--- src/rtl/nova_trace_if.sv ---
// Bus bundle for the Nova instruction trace recorder: capture/control inputs and readback/status outputs.
interface nova_trace_if #(
  parameter int DEPTH_LOG2 = 6,
  parameter int PC_WIDTH   = 15,
  parameter int INST_WIDTH = 16
);
  logic                           oe;
  logic [INST_WIDTH-1:0]          inst;
  logic [PC_WIDTH-1:0]            pc;
  logic                           arm;
  logic                           stop;
  logic [1:0]                     filter;
  logic                           trig_en;
  logic [PC_WIDTH-1:0]            trig_pc;
  logic [DEPTH_LOG2-1:0]          post_cnt;
  logic                           rd_en;
  logic [DEPTH_LOG2-1:0]          rd_idx;
  logic [PC_WIDTH+INST_WIDTH-1:0] rd_data;
  logic                           rd_valid;
  logic [1:0]                     state;
  logic [DEPTH_LOG2:0]            count;
  logic                           triggered;
  logic                           done;

  modport master (
    output oe, inst, pc, arm, stop, filter, trig_en, trig_pc, post_cnt, rd_en, rd_idx,
    input  rd_data, rd_valid, state, count, triggered, done
  );

  modport slave (
    input  oe, inst, pc, arm, stop, filter, trig_en, trig_pc, post_cnt, rd_en, rd_idx,
    output rd_data, rd_valid, state, count, triggered, done
  );
endinterface

--- src/rtl/nova_trace.sv ---
// Circular {pc, inst} trace buffer with class filter, PC-match trigger plus post-trigger
// count, and indexed readback (index 0 = oldest valid entry) once capture has stopped.
module nova_trace #(
  parameter int DEPTH_LOG2 = 6,
  parameter int PC_WIDTH   = 15,
  parameter int INST_WIDTH = 16
) (
  input logic          clk,
  input logic          rst,
  nova_trace_if.slave  bus
);

  localparam int DW = PC_WIDTH + INST_WIDTH;
  localparam logic [DEPTH_LOG2:0]   DEPTH_C = {1'b1, {DEPTH_LOG2{1'b0}}};
  localparam logic [DEPTH_LOG2:0]   CNT_ONE = {{DEPTH_LOG2{1'b0}}, 1'b1};
  localparam logic [DEPTH_LOG2-1:0] PTR_ONE = {{(DEPTH_LOG2-1){1'b0}}, 1'b1};

  typedef enum logic [1:0] {
    S_IDLE    = 2'b00,
    S_CAPTURE = 2'b01,
    S_POST    = 2'b10,
    S_DONE    = 2'b11
  } state_t;

  state_t                r_state, w_state_nxt;
  logic [DEPTH_LOG2-1:0] r_wr_ptr;
  logic [DEPTH_LOG2:0]   r_count;
  logic [DEPTH_LOG2-1:0] r_remaining;
  logic                  r_triggered;
  logic                  r_rd_valid;
  logic [DW-1:0]         r_rd_data;
  logic [DW-1:0]         r_mem [1<<DEPTH_LOG2];

  logic                  w_filt_hit, w_qual, w_pc_hit, w_trig_hit;
  logic                  w_active, w_wr, w_dec_rem;
  logic [DEPTH_LOG2-1:0] w_base, w_raddr;
  logic                  w_rd_ok;

  // Class decode; instruction bit 0 is the MSB, so bits 0..2 are inst[15:13].
  always_comb begin
    w_filt_hit = 1'b0;
    case (bus.filter)
      2'b00: w_filt_hit = 1'b1;
      2'b01: w_filt_hit = (bus.inst[INST_WIDTH-1 -: 3] == 3'b000);
      2'b10: w_filt_hit = (bus.inst[INST_WIDTH-1 -: 3] == 3'b011);
      default: w_filt_hit = bus.inst[INST_WIDTH-1] & (bus.inst[2:0] != 3'b000);
    endcase
  end

  assign w_qual     = bus.oe & w_filt_hit;
  assign w_pc_hit   = bus.trig_en & bus.oe & (bus.pc == bus.trig_pc);
  assign w_active   = (r_state == S_CAPTURE) || (r_state == S_POST);
  assign w_trig_hit = ~bus.arm & (r_state == S_CAPTURE) & w_pc_hit;

  // State register
  always_ff @(posedge clk) begin
    if (rst) r_state <= S_IDLE;
    else     r_state <= w_state_nxt;
  end

  // Next-state logic; stop wins over the trigger's POST transition
  always_comb begin
    w_state_nxt = r_state;
    if (bus.arm) begin
      w_state_nxt = S_CAPTURE;
    end else begin
      case (r_state)
        S_CAPTURE: begin
          if (bus.stop)      w_state_nxt = S_DONE;
          else if (w_pc_hit) w_state_nxt = (bus.post_cnt == '0) ? S_DONE : S_POST;
        end
        S_POST: begin
          if (bus.stop)                                 w_state_nxt = S_DONE;
          else if (w_qual && (r_remaining == PTR_ONE))  w_state_nxt = S_DONE;
        end
        default: w_state_nxt = r_state;
      endcase
    end
  end

  // Output decode: the trigger entry is stored even if the filter rejects it
  always_comb begin
    w_wr      = ~bus.arm & w_active & (w_qual | w_trig_hit);
    w_dec_rem = ~bus.arm & (r_state == S_POST) & w_qual;
  end

  always_ff @(posedge clk) begin
    if (rst) begin
      r_wr_ptr    <= '0;
      r_count     <= '0;
      r_remaining <= '0;
      r_triggered <= 1'b0;
    end else if (bus.arm) begin
      r_wr_ptr    <= '0;
      r_count     <= '0;
      r_remaining <= '0;
      r_triggered <= 1'b0;
    end else begin
      if (w_wr) begin
        r_wr_ptr <= r_wr_ptr + PTR_ONE;
        if (r_count != DEPTH_C) r_count <= r_count + CNT_ONE;
      end
      if (w_trig_hit) begin
        r_triggered <= 1'b1;
        r_remaining <= bus.post_cnt;
      end else if (w_dec_rem) begin
        r_remaining <= r_remaining - PTR_ONE;
      end
    end
  end

  always_ff @(posedge clk) begin
    if (w_wr) r_mem[r_wr_ptr] <= {bus.pc, bus.inst};
  end

  // Once the buffer has wrapped, the oldest entry sits at the write pointer
  assign w_base  = (r_count == DEPTH_C) ? r_wr_ptr : '0;
  assign w_raddr = w_base + bus.rd_idx;
  assign w_rd_ok = bus.rd_en & ~w_active & ({1'b0, bus.rd_idx} < r_count);

  always_ff @(posedge clk) begin
    if (rst) begin
      r_rd_valid <= 1'b0;
      r_rd_data  <= '0;
    end else begin
      r_rd_valid <= w_rd_ok;
      r_rd_data  <= w_rd_ok ? r_mem[w_raddr] : '0;
    end
  end

  assign bus.rd_data   = r_rd_data;
  assign bus.rd_valid  = r_rd_valid;
  assign bus.state     = r_state;
  assign bus.count     = r_count;
  assign bus.triggered = r_triggered;
  assign bus.done      = (r_state == S_DONE);

endmodule
--- src/flat_wrapper.sv ---
// flat-port wrapper written by rule: the top's interface ports become plain ports
module nova_trace_flat 
#(
  parameter int DEPTH_LOG2 = 6,
  parameter int PC_WIDTH   = 15,
  parameter int INST_WIDTH = 16
)
  (clk, rst, bus_oe, bus_inst, bus_pc, bus_arm, bus_stop, bus_filter, bus_trig_en, bus_trig_pc, bus_post_cnt, bus_rd_en, bus_rd_idx, bus_rd_data, bus_rd_valid, bus_state, bus_count, bus_triggered, bus_done);
  nova_trace_if #(.DEPTH_LOG2(DEPTH_LOG2), .PC_WIDTH(PC_WIDTH), .INST_WIDTH(INST_WIDTH)) bus_i ();
  input logic clk;
  input logic rst;
  input wire logic [$bits(bus_i.oe)-1:0] bus_oe;
  input wire logic [$bits(bus_i.inst)-1:0] bus_inst;
  input wire logic [$bits(bus_i.pc)-1:0] bus_pc;
  input wire logic [$bits(bus_i.arm)-1:0] bus_arm;
  input wire logic [$bits(bus_i.stop)-1:0] bus_stop;
  input wire logic [$bits(bus_i.filter)-1:0] bus_filter;
  input wire logic [$bits(bus_i.trig_en)-1:0] bus_trig_en;
  input wire logic [$bits(bus_i.trig_pc)-1:0] bus_trig_pc;
  input wire logic [$bits(bus_i.post_cnt)-1:0] bus_post_cnt;
  input wire logic [$bits(bus_i.rd_en)-1:0] bus_rd_en;
  input wire logic [$bits(bus_i.rd_idx)-1:0] bus_rd_idx;
  output wire logic [$bits(bus_i.rd_data)-1:0] bus_rd_data;
  output wire logic [$bits(bus_i.rd_valid)-1:0] bus_rd_valid;
  output wire logic [$bits(bus_i.state)-1:0] bus_state;
  output wire logic [$bits(bus_i.count)-1:0] bus_count;
  output wire logic [$bits(bus_i.triggered)-1:0] bus_triggered;
  output wire logic [$bits(bus_i.done)-1:0] bus_done;
  assign bus_i.oe = bus_oe;
  assign bus_i.inst = bus_inst;
  assign bus_i.pc = bus_pc;
  assign bus_i.arm = bus_arm;
  assign bus_i.stop = bus_stop;
  assign bus_i.filter = bus_filter;
  assign bus_i.trig_en = bus_trig_en;
  assign bus_i.trig_pc = bus_trig_pc;
  assign bus_i.post_cnt = bus_post_cnt;
  assign bus_i.rd_en = bus_rd_en;
  assign bus_i.rd_idx = bus_rd_idx;
  assign bus_rd_data = bus_i.rd_data;
  assign bus_rd_valid = bus_i.rd_valid;
  assign bus_state = bus_i.state;
  assign bus_count = bus_i.count;
  assign bus_triggered = bus_i.triggered;
  assign bus_done = bus_i.done;
  nova_trace #(.DEPTH_LOG2(DEPTH_LOG2), .PC_WIDTH(PC_WIDTH), .INST_WIDTH(INST_WIDTH)) u_core (.clk(clk), .rst(rst), .bus(bus_i));
endmodule
--- config.mk ---
export PLATFORM = ihp-sg13g2
export DESIGN_NAME = nova_trace_flat
export DESIGN_NICKNAME = d
export VERILOG_FILES = /design/src/rtl/nova_trace_if.sv /design/src/rtl/nova_trace.sv /design/src/flat_wrapper.sv
export SDC_FILE = /design/constraint.sdc
export NUM_CORES = 2
export LEC_CHECK = 0
export ABC_AREA = 1
export BUFFER_PORTS_ARGS = -buffer_cell sg13g2_buf_2
export CORE_MARGIN = 20
export CORE_UTILIZATION = 62
export DETAILED_ROUTE_END_ITERATION = 8
export PLACE_DENSITY = 0.84
export RECOVER_POWER = 100
export SLEW_MARGIN = 20
export SYNTH_ARGS = -nofsm -noshare
export SYNTH_HDL_FRONTEND = slang
export SYNTH_SLANG_ARGS = --single-unit
--- constraint.sdc ---
create_clock -name clk -period 1.99 [get_ports clk]
set_clock_uncertainty 0.1 [all_clocks]
set_input_delay 0.0995 -clock clk [delete_from_list [all_inputs] [get_ports clk]]
set_output_delay 0.0995 -clock clk [all_outputs]
set_load 0.02 [all_outputs]
==> results.md <==
Run status:
- The flow ran to the end, but the final reports show violations.
- The checks that failed: fanout limit, setup timing.

Setup path:
- The cell that appears most often on the critical path is sg13g2_nand2_2.
- The launching point of the worst reg2reg path is u_core.bus.count[6].
- Together, buffers and inverters on the worst path number 6.
- The worst setup path is captured at a register.
- The critical path in this run is classified as register to register.
- STA puts the critical path data arrival time at 2850 ps.
- The cell at the slowest stage of the critical path is sg13g2_nand3_1.
- Along the worst path, the maximum fanout reaches 7.
- Traced cell by cell, the critical path runs through inv_4 > nor2_2 > nand2_2 > nor2_2 > nand3_1 > buf_2 > o21ai_1 > nand2_2 > buf_2 > nand2_2 > nand2_2 > nand2_2 > xor2_1 > inv_2 > buf_8 > buf_8 > nand2_2 > nand3_1 > nor2b_2.
- The family with the most delay on the worst path is simple AND/OR/NAND/NOR gates.
- The start point of the critical path is u_core.bus.count[6].
- The data required time of the worst path is 2230 ps.
- On the worst path, the slowest cell contributes a delay of 310 ps.
- The type of element launching the critical path is a register.

Power:
- The power density over the cells is 400 mW/mm2.
- The post-route total power is 98.2 mW.
- The analysis attributes to cell leakage a power of 6700 nW.
- Of the total power, the clock network draws 0.386.
- The switching power share of the total is 0.165.
- The share of total power in combinational logic is 0.045.
- The reported net switching power is 16.2 mW.
- The share of total power dissipated in sequential elements is 0.569.
- The internal power summed over all cells is 82.0 mW.
- VDD sags by at most 18.7 mV.

Finish:
- The net count of the finished layout is 17.1k.
- The area used by multi-input combinational logic is 0.0770 mm2.
- In the final layout, flip-flops and latches occupy 0.0999 mm2.
- The area growth from synthesis to layout is 23.5%.
- The layout cell share with drive strength beyond 1 is 0.136.
- The share of the core filled with cells is 0.771.
- The layout has 11.7k filler cells.

Synthesis:
- The prevailing post-synth register cell is sg13g2_dfrbpq_1.
- After synthesis the cells add up to 0.199 mm2.
- The number of synthesized register bits is 2038.
- The number of distinct library cells after synthesis is 32.
- Dividing the synthesized area by the synthesized cell count gives 15.1 um2.
- The count of mapped cells out of synthesis is 13.1k.
- For this run, the number of Yosys warnings is 1.
- The fraction of the yosys area taken by sequential cells is 0.502.

Placed design:
- The quantity of I/O buffers inserted on ports is 109.
- The half-perimeter wire length of the detailed placement result is 350 mm.
- The global placement routability congestion is 0.524.

STA:
- Setup violations remaining at the end of the flow were counted as 2033.
- The slew at the pin with the worst max-slew slack is 576 ps.
- The number of max-slew violations in the final report is 0.
- Setup repair after global routing could not meet its margin everywhere.
- The worst path in the final design needs a cycle of 2620 ps, including I/O delays and setup.
- The maximum operating frequency is 0.382 GHz.
- The number of max-fanout violations in the final report is 1.
- Dividing the final minimum period by the clock period gives 1.31.
- The final-report hold violation count was 0.
- The final worst hold slack is 159 ps.
- After layout, the worst setup slack is -625 ps.
- The worst max-slew margin expressed relative to the limit is 0.770.

Drt:
- For this run, the detailed router's first-pass iteration total came to 5.
- The routed design uses 78.4 mm of Metal4 wire.
- The length of routed Metal3 wiring is 214 mm.
- The total wire length after detailed routing is 534 mm.
- The detail route stage leaves a number of antenna-violating nets equal to 0.
- The detailed-route wire length per cell is 31.4 um.
- For this block, wires on Metal2 add up to 237 mm.
- Across all layers, the routed design uses 108k vias.
- Using the TritonRoute via totals, the vias-per-cell ratio works out to 6.33.
- The DRC violation total after the first TritonRoute iteration is 11.0k.
- For this run, design rule violations remaining after detail routing come to 0.

GRT:
- The overall overflow remaining after global route is 0.
- The largest net degree at the start of global routing is 17.
- Across every metal layer, demand over resource in global routing totals 0.168.
- The global routing usage on Metal3 is 0.253.
- The most crowded layer after global routing is Metal2.
- The global-route Metal2 utilization is 0.395.
- In the global route stage, Metal4 resource usage came out at 0.0374.
- The number of global-route vias before repair is 97.4k.
- The first global-routing pass estimated 735 mm of wire.
- The initial antenna violation count was 5.

Clocking:
- The H-tree was split into 6 levels.
- The number of sinks driven by the clock tree is 2038.
- The clock root buffer master is sg13g2_buf_16.
- TritonCTS built the clock tree.
- The maximum buffer depth of the clock tree is 4.
- Clock-pin slew was measured on the worst setup and hold paths at 30 ps.
- The number of CTS-inserted buffers is 336.
- The clock latency reported for the late side of the worst-skew pair is 460 ps.

Worst hold path:
- The tightest min-delay check is of the input pin to register type.
- The startpoint identified for the worst hold timing path is bus_inst[4].

Floorplan:
- The die outline area is 0.368 mm2.
- 110 I/O pins were placed.
- For this configuration, the core starts out at a cell density of 0.624.
- The height of the die is 606 um.
- The number of rows created at floorplan is 149.
- The floorplan step defined a core boundary enclosing 0.319 mm2.
- For this floorplan the total number of well-tap instances is 0.
- The die extent in x is 606 um.

Run:
- The max capacitance violation total is 0.
## Yosys cell counts, types with 2 or more instances
library cell / instances / area share
sg13g2_nand4_1: 4 / 0.00022
sg13g2_nor2b_1: 6 / 0.00027
sg13g2_buf_8: 576 / 0.068
sg13g2_inv_1: 316 / 0.0087
sg13g2_nor2_1: 41 / 0.0015
sg13g2_dfrbpq_1: 2038 / 0.50
sg13g2_buf_16: 10 / 0.0023
sg13g2_buf_2: 142 / 0.0065
sg13g2_nor4_1: 9 / 0.00049
sg13g2_inv_2: 10 / 0.00037
sg13g2_a22oi_1: 4 / 0.00022
sg13g2_buf_4: 236 / 0.017
sg13g2_nand3_1: 1195 / 0.055
sg13g2_o21ai_1: 2249 / 0.10
sg13g2_and2_1: 3 / 0.00014
sg13g2_nor2_2: 13 / 0.00071
sg13g2_nand2_2: 116 / 0.0064
sg13g2_nand3b_1: 4 / 0.00026
sg13g2_nor2b_2: 31 / 0.0020
sg13g2_xor2_1: 6 / 0.00044
sg13g2_xnor2_1: 11 / 0.00080
sg13g2_a21oi_1: 28 / 0.0013
sg13g2_buf_1: 304 / 0.011
sg13g2_nor3_1: 20 / 0.00091
sg13g2_a21o_1: 4 / 0.00026
sg13g2_nand2b_1: 5 / 0.00023
sg13g2_a221oi_1: 2 / 0.00015
sg13g2_nand2_1: 5747 / 0.21
## layout by cell type (no fill, tap or decap), drive strengths merged
cell type    Yosys  routed
nand3         1195    1195
inv            327     328
dfrbpq        2038    2038
nand4            4       4
nand3b           4       4
o21ai         2249    2249
a221oi           2       2
buf           1268    3048
a21o             4       4
a22oi            4       4
xnor2           11      11
and2             3       3
dlygate4sd3      0      46
nand2b           5       5
nor4             9       9
nor2            54      54
tiehi            1    2038
antennanp        0       5
and4             1       1
xor2             6       6
a21oi           29      29
nand2         5863    5863
nor2b           37      37
nor3            20      20
## final timing paths
check | end | slack (ps) | cells after the start
setup reg to reg | u_core.bus.rd_data[11] | -630 | 19
hold / removal | u_core.r_mem[46][4] | 160 | 3
setup / recovery | u_core.bus.rd_data[11] | -630 | 19
hold reg to reg | u_core.r_mem[50][2] | 190 | 2
## cells by family after synthesis
| family | after synthesis | synth area share |
|---|---|---|
| buffers and inverters | 1595 | 0.114 |
| DFF | 2038 | 0.502 |
| and+or+nand+nor | 7195 | 0.277 |
| xor gates and xnor gates | 17 | 0.00124 |
| AOI/OAI and AO/OA | 2288 | 0.105 |
| other | 1 | 0.0000365 |
## metrics by stage
step / setup slack (ps) / cells / area, um2 / setup TNS (ps)
after floorplan: 84.8 / 15171 / 214000 / 0
after global placement: -631 / 16492 / 224000 / -881920
after detailed placement: -1020 / 16499 / 224000 / -939130
after CTS: -438 / 16943 / 243000 / -11090
after global routing: -700 / 17002 / 246000 / -548280
final: -625 / 17003 / 246000 / -510010
## sequential cells by signal, summed over array words and instances, names as in the netlist
register and flops:
u_core.bus.count 7, u_core.bus.rd_data 31, u_core.bus.rd_valid 1, u_core.bus.state 2
u_core.bus.triggered 1, u_core.r_mem 1984, u_core.r_remaining 6, u_core.r_wr_ptr 6
## power by group through the flow
stage | registers, mW | logic (mW) | clock network [mW]
after global routing | 55.8 | 4.72 | 38.9
after global placement | 56.3 | 3.58 | 0
after detailed placement | 56.3 | 3.63 | 0
after CTS | 55.8 | 3.97 | 37.3
after floorplan | 56.3 | 2.24 | 0
final | 55.8 | 4.46 | 37.9
## area by class of cell
class | instances | area share
timing repair buffer | 2757 | 0.150
clock inverter | 1 | 0.0000295
antenna | 5 | 0.000111
sequential | 2038 | 0.407
multi-input combinational | 9500 | 0.314
tie | 2038 | 0.0602
clock buffer | 337 | 0.0622
inverter | 327 | 0.00739
## what timing repair did
action                                  in CTS  in global routing
hold buffers                                45                  1
hold endpoints to repair                   142                  2
pin swaps                                   95                 97
endpoints found under the setup margin    2033               2019
setup buffers                               70                 69
gates cloned                                 0                  0
resized for setup                          431                351
## worst reg2reg max path: stages (launching register included)
cell and delay, ps:
sg13g2_dfrbpq_2 200, sg13g2_inv_4 30, sg13g2_nor2_2 90, sg13g2_nand2_2 80, sg13g2_nor2_2 90, sg13g2_nand3_1 150, sg13g2_buf_2 140, sg13g2_o21ai_1 160
sg13g2_nand2_2 100, sg13g2_buf_2 100, sg13g2_nand2_2 50, sg13g2_nand2_2 50, sg13g2_nand2_2 60, sg13g2_xor2_1 240, sg13g2_inv_2 140, sg13g2_buf_8 130
sg13g2_buf_8 80, sg13g2_nand2_2 30, sg13g2_nand3_1 310, sg13g2_nor2b_2 180
## layer usage
metal / share of wire / vias up
Metal1: - / 49587
Metal2: 0.44 / 49027
Metal3: 0.40 / 8710
Metal4: 0.15 / 345
Metal5: 0.0074 / -
No activity file was read; power rests on OpenSTA's default activity.
